===== src/rtl/stack_cache_pkg.sv =====
// Shared types and line-window helpers for the stack cache ring controller.
package stack_cache_pkg;

    typedef enum logic [1:0] {
        ST_IDLE,
        ST_EVICT_WB,
        ST_FETCH,
        ST_WAIT_RESP
    } fsm_e;

    typedef struct packed {
        logic valid;
        logic pending;
        logic dirty;
    } slot_st_t;

    // Offset k (relative to the head line) of the idx-th line fetched after a new SP.
    function automatic int fill_k(input int idx, input int push_ahead, input logic prepop);
        if (prepop) return push_ahead + 1 - idx;
        if (idx <= push_ahead) return idx;
        return push_ahead - idx;
    endfunction

    function automatic int push_victim_k(input int push_ahead, input logic prepop);
        return push_ahead + (prepop ? 1 : 0);
    endfunction

    function automatic int pop_victim_k(input int pop_depth, input logic prepop);
        return -(pop_depth - (prepop ? 1 : 0));
    endfunction

endpackage


===== src/rtl/stack_cache_bound_chk.sv =====
// Combinational test of base+offset line address against the legal line range, without wrap.
module stack_cache_bound_chk #(
    parameter int LADDR_W = 12,
    parameter int KW      = 4
) (
    input  logic [LADDR_W-1:0]   base_laddr_i,
    input  logic signed [KW-1:0] offset_i,
    input  logic [LADDR_W-1:0]   lower_laddr_i,
    input  logic [LADDR_W-1:0]   upper_laddr_i,
    output logic [LADDR_W-1:0]   cand_laddr_o,
    output logic                 in_bounds_o
);

    // Two guard bits: the top one flags a result below zero.
    logic [LADDR_W+1:0] sum;

    assign sum          = {2'b00, base_laddr_i} + {{(LADDR_W+2-KW){offset_i[KW-1]}}, offset_i};
    assign cand_laddr_o = sum[LADDR_W-1:0];
    assign in_bounds_o  = !sum[LADDR_W+1]
                        && (sum[LADDR_W:0] >= {1'b0, lower_laddr_i})
                        && (sum[LADDR_W:0] <= {1'b0, upper_laddr_i});

endmodule


===== src/rtl/stack_cache_ring_ctrl.sv =====
// Ring-window line controller for the stack cache: head tracking, victim write-back/refill sequencing.
// Optional macro STACKCACHE_PREPOP_EN adds cfg_prepop (window shifted one line toward push on sp_new).
module stack_cache_ring_ctrl
    import stack_cache_pkg::*;
#(
    parameter  int LINES      = 4,
    parameter  int PUSH_AHEAD = 1,
    parameter  int LINE_BYTES = 16,
    parameter  int ADDR_W     = 16,
    localparam int OFF_W      = $clog2(LINE_BYTES),
    localparam int LADDR_W    = ADDR_W - OFF_W,
    localparam int SLOT_W     = $clog2(LINES)
) (
    input  logic               clk,
    input  logic               clk_en,
    input  logic               sync_rst,
`ifdef STACKCACHE_PREPOP_EN
    input  logic               cfg_prepop,
`endif
    input  logic               sp_new_valid,
    input  logic [ADDR_W-1:0]  sp_new,
    input  logic               push_cross,
    input  logic               pop_cross,
    output logic               event_ready,
    input  logic [ADDR_W-1:0]  bound_upper,
    input  logic [ADDR_W-1:0]  bound_lower,
    input  logic               dirty_set_valid,
    input  logic [SLOT_W-1:0]  dirty_set_slot,
    output logic               mem_req_valid,
    input  logic               mem_req_ready,
    output logic               mem_req_write,
    output logic [LADDR_W-1:0] mem_req_laddr,
    output logic [SLOT_W-1:0]  mem_req_slot,
    input  logic               mem_resp_valid,
    output logic [SLOT_W-1:0]  head_slot,
    output logic [LADDR_W-1:0] head_laddr,
    output logic [LINES-1:0]   slot_valid,
    output logic               busy,
    output logic               overflow_fault,
    output logic               underflow_fault
);

    localparam int POP_DEPTH = LINES - 1 - PUSH_AHEAD;
    localparam int KW        = SLOT_W + 2;

    fsm_e                    state_q, state_d;
    slot_st_t [LINES-1:0]    st_q, st_d;
    logic [LADDR_W-1:0]      tag_q [LINES];
    logic [SLOT_W-1:0]       head_slot_q, head_slot_d;
    logic [LADDR_W-1:0]      head_laddr_q, head_laddr_d;
    logic                    reload_q, reload_d;
    logic signed [KW-1:0]    shift_k_q, shift_k_d;
    logic [SLOT_W:0]         idx_q, idx_d;
    logic [SLOT_W-1:0]       req_slot_q, req_slot_d;
    logic                    req_write_q, req_write_d;
    logic                    ex_q, ex_d;
    logic                    ovf_q, ovf_d, unf_q, unf_d;
    logic                    tag_we;

    logic                    prepop_in;
    logic [LADDR_W-1:0]      upper_line, lower_line, cand_laddr;
    logic signed [KW-1:0]    cur_k, chk_off, ev_push_off, ev_pop_off;
    logic [SLOT_W-1:0]       cur_slot, ev_slot, low_dirty;
    logic                    in_bounds, any_dirty;
    logic [LINES-1:0]        dirty_vec;
    logic                    unused_bits;

`ifdef STACKCACHE_PREPOP_EN
    assign prepop_in = cfg_prepop;
`else
    assign prepop_in = 1'b0;
`endif

    assign upper_line  = bound_upper[ADDR_W-1:OFF_W];
    assign lower_line  = bound_lower[ADDR_W-1:OFF_W];
    assign unused_bits = ^{bound_upper[OFF_W-1:0], bound_lower[OFF_W-1:0], sp_new[OFF_W-1:0]};

    // Event offsets are relative to the pre-move head, so they are one step beyond the victim k.
    assign ev_push_off = KW'(push_victim_k(PUSH_AHEAD, ex_q) + 1);
    assign ev_pop_off  = KW'(pop_victim_k(POP_DEPTH, ex_q) - 1);
    assign cur_k       = reload_q ? KW'(fill_k(int'(idx_q), PUSH_AHEAD, ex_q)) : shift_k_q;
    assign chk_off     = (state_q == ST_IDLE) ? (push_cross ? ev_push_off : ev_pop_off) : cur_k;
    assign ev_slot     = head_slot_q + chk_off[SLOT_W-1:0];
    assign cur_slot    = head_slot_q + cur_k[SLOT_W-1:0];

    stack_cache_bound_chk #(.LADDR_W(LADDR_W), .KW(KW)) u_bound_chk (
        .base_laddr_i  (head_laddr_q),
        .offset_i      (chk_off),
        .lower_laddr_i (lower_line),
        .upper_laddr_i (upper_line),
        .cand_laddr_o  (cand_laddr),
        .in_bounds_o   (in_bounds)
    );

    // A write-back completing this cycle no longer counts as dirty when picking the next one.
    always_comb begin
        any_dirty = 1'b0;
        low_dirty = '0;
        for (int i = 0; i < LINES; i++) begin
            dirty_vec[i] = st_q[i].dirty
                         && !(state_q == ST_WAIT_RESP && req_write_q && req_slot_q == SLOT_W'(i));
        end
        for (int i = LINES - 1; i >= 0; i--) begin
            if (dirty_vec[i]) begin
                any_dirty = 1'b1;
                low_dirty = SLOT_W'(i);
            end
        end
    end

    always_comb begin
        state_d      = state_q;
        st_d         = st_q;
        head_slot_d  = head_slot_q;
        head_laddr_d = head_laddr_q;
        reload_d     = reload_q;
        shift_k_d    = shift_k_q;
        idx_d        = idx_q;
        req_slot_d   = req_slot_q;
        req_write_d  = req_write_q;
        ex_d         = ex_q;
        ovf_d        = 1'b0;
        unf_d        = 1'b0;
        tag_we       = 1'b0;

        if (dirty_set_valid && !st_q[dirty_set_slot].pending) begin
            st_d[dirty_set_slot].dirty = 1'b1;
        end

        unique case (state_q)
            ST_IDLE: begin
                if (sp_new_valid) begin
                    reload_d     = 1'b1;
                    idx_d        = '0;
                    ex_d         = prepop_in;
                    head_slot_d  = '0;
                    head_laddr_d = sp_new[ADDR_W-1:OFF_W];
                    for (int i = 0; i < LINES; i++) begin
                        st_d[i].valid   = 1'b0;
                        st_d[i].pending = 1'b0;
                    end
                    req_slot_d = low_dirty;
                    state_d    = any_dirty ? ST_EVICT_WB : ST_FETCH;
                end else if (push_cross) begin
                    if (head_laddr_q >= upper_line) begin
                        ovf_d = 1'b1;
                    end else begin
                        head_slot_d         = head_slot_q + SLOT_W'(1);
                        head_laddr_d        = head_laddr_q + LADDR_W'(1);
                        reload_d            = 1'b0;
                        shift_k_d           = KW'(push_victim_k(PUSH_AHEAD, ex_q));
                        req_slot_d          = ev_slot;
                        st_d[ev_slot].valid = 1'b0;
                        if (in_bounds) begin
                            state_d = st_d[ev_slot].dirty ? ST_EVICT_WB : ST_FETCH;
                        end else begin
                            st_d[ev_slot].dirty = 1'b0;
                        end
                    end
                end else if (pop_cross) begin
                    if (head_laddr_q <= lower_line) begin
                        unf_d = 1'b1;
                    end else begin
                        head_slot_d         = head_slot_q - SLOT_W'(1);
                        head_laddr_d        = head_laddr_q - LADDR_W'(1);
                        reload_d            = 1'b0;
                        shift_k_d           = KW'(pop_victim_k(POP_DEPTH, ex_q));
                        req_slot_d          = ev_slot;
                        st_d[ev_slot].valid = 1'b0;
                        if (in_bounds) begin
                            state_d = st_d[ev_slot].dirty ? ST_EVICT_WB : ST_FETCH;
                        end else begin
                            st_d[ev_slot].dirty = 1'b0;
                        end
                    end
                end
            end
            ST_EVICT_WB: begin
                if (mem_req_ready) begin
                    req_write_d = 1'b1;
                    state_d     = ST_WAIT_RESP;
                end
            end
            ST_FETCH: begin
                if (!in_bounds) begin
                    // Out-of-range window line: leave its slot invalid and move on.
                    idx_d = idx_q + (SLOT_W+1)'(1);
                    if (!reload_q || idx_q == (SLOT_W+1)'(LINES - 1)) state_d = ST_IDLE;
                end else if (mem_req_ready) begin
                    st_d[cur_slot].pending = 1'b1;
                    st_d[cur_slot].dirty   = 1'b0;
                    tag_we                 = 1'b1;
                    req_slot_d             = cur_slot;
                    req_write_d            = 1'b0;
                    state_d                = ST_WAIT_RESP;
                end
            end
            ST_WAIT_RESP: begin
                if (mem_resp_valid) begin
                    if (req_write_q) begin
                        st_d[req_slot_q].dirty = 1'b0;
                        if (reload_q && any_dirty) begin
                            req_slot_d = low_dirty;
                            state_d    = ST_EVICT_WB;
                        end else begin
                            state_d = ST_FETCH;
                        end
                    end else begin
                        st_d[req_slot_q].valid   = 1'b1;
                        st_d[req_slot_q].pending = 1'b0;
                        if (reload_q && idx_q != (SLOT_W+1)'(LINES - 1)) begin
                            idx_d   = idx_q + (SLOT_W+1)'(1);
                            state_d = ST_FETCH;
                        end else begin
                            state_d = ST_IDLE;
                        end
                    end
                end
            end
            default: state_d = ST_IDLE;
        endcase
    end

    always_ff @(posedge clk) begin
        if (sync_rst) begin
            state_q      <= ST_IDLE;
            st_q         <= '0;
            head_slot_q  <= '0;
            head_laddr_q <= '0;
            reload_q     <= 1'b0;
            shift_k_q    <= '0;
            idx_q        <= '0;
            req_slot_q   <= '0;
            req_write_q  <= 1'b0;
            ex_q         <= 1'b0;
            ovf_q        <= 1'b0;
            unf_q        <= 1'b0;
        end else if (clk_en) begin
            state_q      <= state_d;
            st_q         <= st_d;
            head_slot_q  <= head_slot_d;
            head_laddr_q <= head_laddr_d;
            reload_q     <= reload_d;
            shift_k_q    <= shift_k_d;
            idx_q        <= idx_d;
            req_slot_q   <= req_slot_d;
            req_write_q  <= req_write_d;
            ex_q         <= ex_d;
            ovf_q        <= ovf_d;
            unf_q        <= unf_d;
        end
    end

    always_ff @(posedge clk) begin
        if (clk_en && tag_we) tag_q[cur_slot] <= cand_laddr;
    end

    always_comb begin
        mem_req_valid = 1'b0;
        mem_req_write = 1'b0;
        mem_req_laddr = '0;
        mem_req_slot  = '0;
        if (state_q == ST_EVICT_WB) begin
            mem_req_valid = 1'b1;
            mem_req_write = 1'b1;
            mem_req_laddr = tag_q[req_slot_q];
            mem_req_slot  = req_slot_q;
        end else if (state_q == ST_FETCH) begin
            mem_req_valid = in_bounds;
            mem_req_laddr = cand_laddr;
            mem_req_slot  = cur_slot;
        end
        for (int i = 0; i < LINES; i++) slot_valid[i] = st_q[i].valid;
    end

    assign busy            = (state_q != ST_IDLE);
    assign event_ready     = !busy;
    assign head_slot       = head_slot_q;
    assign head_laddr      = head_laddr_q;
    assign overflow_fault  = ovf_q;
    assign underflow_fault = unf_q;

endmodule


===== config.mk =====
export PLATFORM = ihp-sg13g2
export DESIGN_NAME = stack_cache_ring_ctrl
export DESIGN_NICKNAME = d
export VERILOG_FILES = /design/src/rtl/stack_cache_pkg.sv /design/src/rtl/stack_cache_bound_chk.sv /design/src/rtl/stack_cache_ring_ctrl.sv
export SDC_FILE = /design/constraint.sdc
export NUM_CORES = 1
export LEC_CHECK = 0
export BUFFER_PORTS_ARGS = -buffer_cell sg13g2_buf_2
export CAP_MARGIN = 20
export CORE_MARGIN = 17
export CORE_UTILIZATION = 40
export DETAILED_ROUTE_END_ITERATION = 10
export PLACE_DENSITY = 0.63
export SLEW_MARGIN = 10
export SYNTH_ARGS = -nofsm -noshare
export SYNTH_HDL_FRONTEND = slang
export SYNTH_SLANG_ARGS = --single-unit
export TNS_END_PERCENT = 10

===== constraint.sdc =====
create_clock -name clk -period 3.3 [get_ports clk]
set_input_delay 0.33 -clock clk [delete_from_list [all_inputs] [get_ports clk]]
set_output_delay 0.33 -clock clk [all_outputs]
set_load 0.01 [all_outputs]

==> results of run 1 <==
## through the flow
stage,std cells,TNS [ns]
floorplan,1070,0
global placement,1155,0
detailed placement,1155,-0.527
CTS,1200,0
global route,1220,-0.424
finish,1220,0
## final cells by class
cell class,instances,area (um^2)
clock buffers,17,749
clock inverters,7,38.1
fillers,2044,17300
inverters,59,336
multi-input cells,735,7940
flip-flops and latches,89,4370
tie cells,89,646
repair buffers,224,1910
## layer usage
metal	wire [um]	vias up	GRT usage (%)	part of all wire, %
Metal1	-	3951	-	-
Metal2	16500	3605	23.3	49
Metal3	14800	340	14.9	44
Metal4	2250	4	0.231	6.7
Metal5	48	-	0	0.14
## power groups by stage
stage | Combinational [uW] | Clock, uW | Sequential, uW
2_1_floorplan | 1260 | 0 | 1680
3_3_place_gp | 1640 | 0 | 1710
3_5_place_dp | 1650 | 0 | 1720
4_1_cts | 1710 | 1120 | 1700
5_1_grt | 1960 | 1170 | 1720
6_report | 1790 | 1100 | 1710
## cell usage after synthesis, drive strengths merged
master	n	area, um^2
a21oi	77	704
xnor2	14	203
and3	6	76.2
nand3	55	499
mux2	55	1000
dfrbpq	89	4360
nand2	71	519
tiehi	1	7.26
nor4	17	196
o21ai	93	844
nand3b	7	88.9
and4	3	43.5
or3	15	191
nor2	82	610
nor2b	12	109
nand4	20	218
mux4	12	457
inv	59	336
nand2b	30	272
a221oi	27	392
and2	18	163
nor3	37	372
a21o	17	216
or4	2	29.0
or2	16	147
a22oi	43	466
buf	98	949
xor2	6	87.1
## sequential cells by signal (all words and copies together), names as in the netlist, 2 cells and up, named ones only
name and count:
idx_q 3, req_slot_q 2, head_laddr 12, head_slot 2, st_q 8, state_q 2
tag_q 48, shift_k_q 2, slot_valid 4
## cell families (layout without fill, tap and decap cells)
kind of cell | count (synthesis) | after routing | share of synthesized area (%)
compound gates | 257 | 257 | 19.3
flops | 89 | 89 | 32.2
mux | 67 | 67 | 10.7
buf+inv | 157 | 307 | 9.48
simple gates | 391 | 391 | 26.1
other cells | 1 | 89 | 0.0535
xor+xnor | 20 | 20 | 2.14
## worst min-delay path by stage
stage,end,depth (start not counted),slack (ns),from
after floorplan,slot_valid[1]$_SDFFE_PP0P_,2,0.27,slot_valid[1]$_SDFFE_PP0P_
after global placement,slot_valid[1]$_SDFFE_PP0P_,2,0.30,slot_valid[1]$_SDFFE_PP0P_
after detailed placement,slot_valid[2]$_SDFFE_PP0P_,2,0.30,slot_valid[2]$_SDFFE_PP0P_
after CTS,idx_q[0]$_SDFFE_PP0P_,2,0.19,sync_rst
after global routing,idx_q[0]$_SDFFE_PP0P_,2,0.19,sync_rst
final,idx_q[0]$_SDFFE_PP0P_,2,0.21,sync_rst
## repair_timing
item	4_1_cts	5_1_grt
setup buffers	21	20
hold buffers	0	0
gates resized for setup	4	16
endpoints found under the setup margin	13	50
pin swaps	11	16
==> qor.txt, run 1 <==
crit-path cells: buf_2, mux2_2, o21ai_1, buf_2, a22oi_1, a221oi_1, buf_2, or3_1, a221oi_1, buf_2, nor3_2, nor2_1, a221oi_1, nand3b_1, buf_4, buf_2, nor2_2, nand2_2, nand2b_1, buf_2
synthesized area: 13600 um^2
crit path max fanout: 6
die width: 218 um
CTS tree: done
initial antenna violation count: 0
GRT Total Usage: 9.38%
# setup viols final: 0
Distinct cells, synth: 41
post-route setup slack: 0.134 ns
register area share after synthesis: 32.2%
Root Driver: buf_8
Die Span Y: 218 um
Clock Skew: 0.00610 ns
launch point of the worst reg-to-reg path: idx_q[1]$_SDFFE_PP0P_
post-layout util: 48.0%
worst setup path endpoint: mem_req_valid
worst skew pair latency: 0.30 ns
Worst-path clk slew: 0.03 ns
unrepaired setup endpoints after global routing: true
Crit path max-delay family: buffers and inverters
Detailed Routing Iterations Pass 1: 5
total of max-cap violations: 0
switch share: 32.7%
fin area: 16000 um^2
max-fanout violation count: 1
# rows: 48
Slew Limit Fails: 0
Area after DPL: 14800 um^2
hpwl dp: 26900 um
Synth Warn #: 1
CP most frequent cell: buf_2
P_sw: 1500 uW
Post-DRT Antenna Nets: 0
worst path bufs/invs: 7
Worst EP required: 2.97 ns
proportion of power drawn by the clock network: 23.9%
Worst-Margin Slew: 0.391 ns
drt wl/cell: 27.6 um
CTS Sinks: 89
Internal Power: 3090 uW
Nets: 1274
total congestion overflow: 0
Crit Reg-Reg Endpoint: tag_q[2][0]$_DFFE_PP_
most common cell after layout, fill and taps aside: buf_1
vias in the first global route: 7769
Max clock buf depth: 2
post-place setup slack: -0.0517 ns
DR vias: 7900
Flop pwr share: 37.2%
WS Path Type: reg -> out
Leak: 1.15 uW
GPL Wtd Cong: 0.480
area of the core: 33300 um^2
crit path launch: idx_q[1]$_SDFFE_PP0P_
worst hold slack: 0.209 ns
CTS H-Tree Depth: 4
logic depth of the worst setup path including buffers: 20
largest net degree at the start of global routing: 17
setup slack, reg-to-reg: 0.18 ns
share of layout cells above drive strength 1: 12.8%
most frequent cells in the layout: 115 x buf_1, 99 x buf_2, 93 x o21ai_1
Comb power frac: 38.9%
PwrDens: 287 nW/um^2
Avg Cell Area, Syn: 13.8 um^2
post-synthesis register bit count: 89
Crit. End Element: primary output
crit path DAT: 2.84 ns
die area: 47600 um^2
status: finished with violations
Tot Pwr: 4590 uW
Via density: 6.48
area delta synth->final: 17.9%
Min-Delay Path Class: in -> reg
num tapcells: 0
total CTS buffers: 17
# DRC: 0
Synth Instances: 982
Iter 0 DRT Violations: 688
slowest stage cell, crit path: dfrbpq_2
Initial Util: 40.7%
min cycle time layout: 3.17 ns
I/O Buffers: 84
failing checks: fanout limit
first-pass GRT wire length: 51800 um
Rel. slew slack: 84.4%
Tcrit/Tclk final: 95.9%
I/O Pins: 97
diode count: 0
Max VDD drop: 11.3 mV
max incr delay on CP: 0.21 ns
Startpoint Class: flip-flop
fmax: 0.316 GHz
Worst R2R Path Depth: 21
routed wire length: 33700 um
Fin. Hold Viols: 0
Note: power is estimated with default switching activity, not from simulation.
==> run 2, diff against run 1 <==
RECOVER_POWER = 100   (was unset)
==> qor.txt, run 2 (synthesis gave the netlist of run 1 again) <==
Area after DPL: 14800 um^2 (unchanged)
Post-DRT Antenna Nets: 0 (unchanged)
unrepaired setup endpoints after global routing: true
routed wire length: 33600 um (about the same)
hpwl dp: 26900 um (unchanged)
Max clock buf depth: 2 (unchanged)
Reg area: 4370 um^2 (unchanged)
# rows: 48 (unchanged)
Worst-path clk slew: 0.03 ns (about the same)
Initial Util: 40.7% (unchanged)
I/O Buffers: 84 (unchanged)
Min-Delay Path Class: in -> reg
fin area: 16000 um^2 (-0.22%)
Clock Skew: 0.00877 ns (+0.00267 ns)
Die Span Y: 218 um (unchanged)
Tot Pwr: 4590 uW (about the same)
setup TNS: 0 ns (unchanged)
# DRC: 0 (unchanged)
Leak: 1.15 uW (about the same)
first-pass GRT wire length: 51800 um (unchanged)
switch share: 32.7% (+0.038 points)
Startpoint Class: flip-flop
area of the multi-input gates: 7940 um^2 (unchanged)
worst skew pair latency: 0.30 ns (about the same)
I/O Pins: 97 (unchanged)
Comb power frac: 38.8% (about the same)
crit path DAT: 2.83 ns (about the same)
GPL Wtd Cong: 0.480 (unchanged)
Internal Power: 3090 uW (-0.15%)
vias in the first global route: 7769 (unchanged)
Reg with most FFs: tag_q
Max VDD drop: 11.2 mV (-0.55%)
GRT Total Usage: 9.38% (unchanged)
largest net degree at the start of global routing: 17 (unchanged)
Root Driver: buf_8
P_sw: 1500 uW (about the same)
crit path max fanout: 6 (unchanged)
Worst-Margin Slew: 0.420 ns (+0.0285 ns)
fillers: 2049 (+0.24%)
area delta synth->final: 17.7%
diode count: 0 (unchanged)
# setup viols final: 0 (unchanged)
fmax: 0.317 GHz (+0.27%)
total congestion overflow: 0 (unchanged)
post-route setup slack: 0.143 ns (+0.00861 ns)
post-place setup slack: -0.0517 ns (unchanged)
Tcrit/Tclk final: 95.7% (-0.26 points)
initial antenna violation count: 0 (unchanged)
Detailed Routing Iterations Pass 1: 5 (unchanged)
Worst R2R Path Depth: 21 (unchanged)
Worst EP required: 2.97 ns (about the same)
max reg flops: 48 (unchanged)
CTS Sinks: 89 (unchanged)
most frequent cells in the layout: 134 x buf_1, 93 x o21ai_1, 89 x tiehi
DR vias: 7923 (+0.29%)
max-fanout violation count: 1 (unchanged)
Crit Reg-Reg Endpoint: tag_q[2][0]$_DFFE_PP_
failing checks: fanout limit
Iter 0 DRT Violations: 675 (-1.9%)
die area: 47600 um^2 (unchanged)
Flop pwr share: 37.2% (about the same)
min cycle time layout: 3.16 ns (-0.00861 ns)
Nets: 1274 (unchanged)
hold buffers post-CTS: 0 (unchanged)
share of layout cells above drive strength 1: 11.2% (-1.6 points)
Slew Limit Fails: 0 (unchanged)
PwrDens: 288 nW/um^2 (+0.12%)
WS Path Type: reg -> out
worst hold slack: 0.206 ns (-0.00317 ns)
proportion of power drawn by the clock network: 24.0% (about the same)
setup slack, reg-to-reg: 0.18 ns (about the same)
die width: 218 um (unchanged)
area of the core: 33300 um^2 (unchanged)
Fin. Hold Viols: 0 (unchanged)
Rel. slew slack: 83.3% (-1.1 points)
worst setup path endpoint: mem_req_valid
CTS tree: done
Crit. End Element: primary output
crit path launch: idx_q[1]$_SDFFE_PP0P_
status: finished with violations
Via density: 6.49 (+0.29%)
total of max-cap violations: 0 (unchanged)
CTS H-Tree Depth: 4 (unchanged)
launch point of the worst reg-to-reg path: idx_q[1]$_SDFFE_PP0P_
most common cell after layout, fill and taps aside: buf_1
drt wl/cell: 27.6 um (about the same)
num tapcells: 0 (unchanged)
total CTS buffers: 17 (unchanged)
==> run 2: cell count changes in the layout (fill, tap and decap cells not counted) <==
| cell | delta |
|---|---|
| buf_1 | +19 |
| buf_2 | -19 |
==> run 2: worst min path at each step <==
stage,startpoint,slack [ns],depth (start not counted),endpoint
after floorplan,slot_valid[1]$_SDFFE_PP0P_,0.27,2,slot_valid[1]$_SDFFE_PP0P_
after global placement,slot_valid[1]$_SDFFE_PP0P_,0.30,2,slot_valid[1]$_SDFFE_PP0P_
after detailed placement,slot_valid[2]$_SDFFE_PP0P_,0.30,2,slot_valid[2]$_SDFFE_PP0P_
after CTS,sync_rst,0.19,2,idx_q[0]$_SDFFE_PP0P_
after global routing,sync_rst,0.19,2,idx_q[0]$_SDFFE_PP0P_
final,sync_rst,0.21,2,idx_q[0]$_SDFFE_PP0P_
==> run 2: layout make-up <==
class                           count  area share, %
Timing Repair Buffer              224           11.7
Multi-Input combinational cell    735           49.8
Inverter                           59           2.10
Tie cell                           89           4.05
Clock buffer                       17           4.70
Clock inverter                      7          0.239
Sequential cell                    89           27.4
==> run 2: power by group through the flow <==
| stage | clock [uW] | combinational, uW | sequential, uW |
|---|---|---|---|
| 3_5_place_dp | 0 | 1650 | 1720 |
| 3_3_place_gp | 0 | 1640 | 1710 |
| 6_report | 1100 | 1780 | 1710 |
| 4_1_cts | 1120 | 1710 | 1700 |
| 5_1_grt | 1170 | 1960 | 1720 |
| 2_1_floorplan | 0 | 1260 | 1680 |
==> run 2: routing by layer <==
metal | routed length [um] | share of wire (%) | global-route usage [%] | vias to the layer above
Metal1 | - | - | - | 3953
Metal2 | 16600 | 49 | 23.3 | 3615
Metal3 | 14800 | 44 | 14.9 | 345
Metal4 | 2180 | 6.5 | 0.231 | 10
Metal5 | 29 | 0.086 | 0 | -
==> run 2: what timing repair did <==
item                                    in CTS  in global routing
resized for setup                            4                 16
pin swaps                                   11                 16
endpoints found under the setup margin      13                 50
setup buffers                               21                 20
==> run 2: critical path: stages (launching register included) <==
cell and delay (ns):
dfrbpq_2 0.21, buf_2 0.11, mux2_2 0.17, o21ai_1 0.13, buf_2 0.11, a22oi_1 0.09
a221oi_1 0.15, buf_2 0.16, or3_1 0.15, a221oi_1 0.09, buf_2 0.12, nor3_2 0.12
nor2_1 0.07, a221oi_1 0.17, nand3b_1 0.13, buf_4 0.11, buf_2 0.10, nor2_2 0.08
nand2_2 0.08, nand2b_1 0.08, buf_2 0.09
==> run 2: stage by stage <==
| stage | cells | util (%) |
|---|---|---|
| after floorplan | 1070 | - |
| after global placement | 1155 | 44.4 |
| after detailed placement | 1155 | 44.4 |
| after CTS | 1200 | 47.4 |
| after global routing | 1220 | 47.9 |
| final | 1220 | 47.9 |
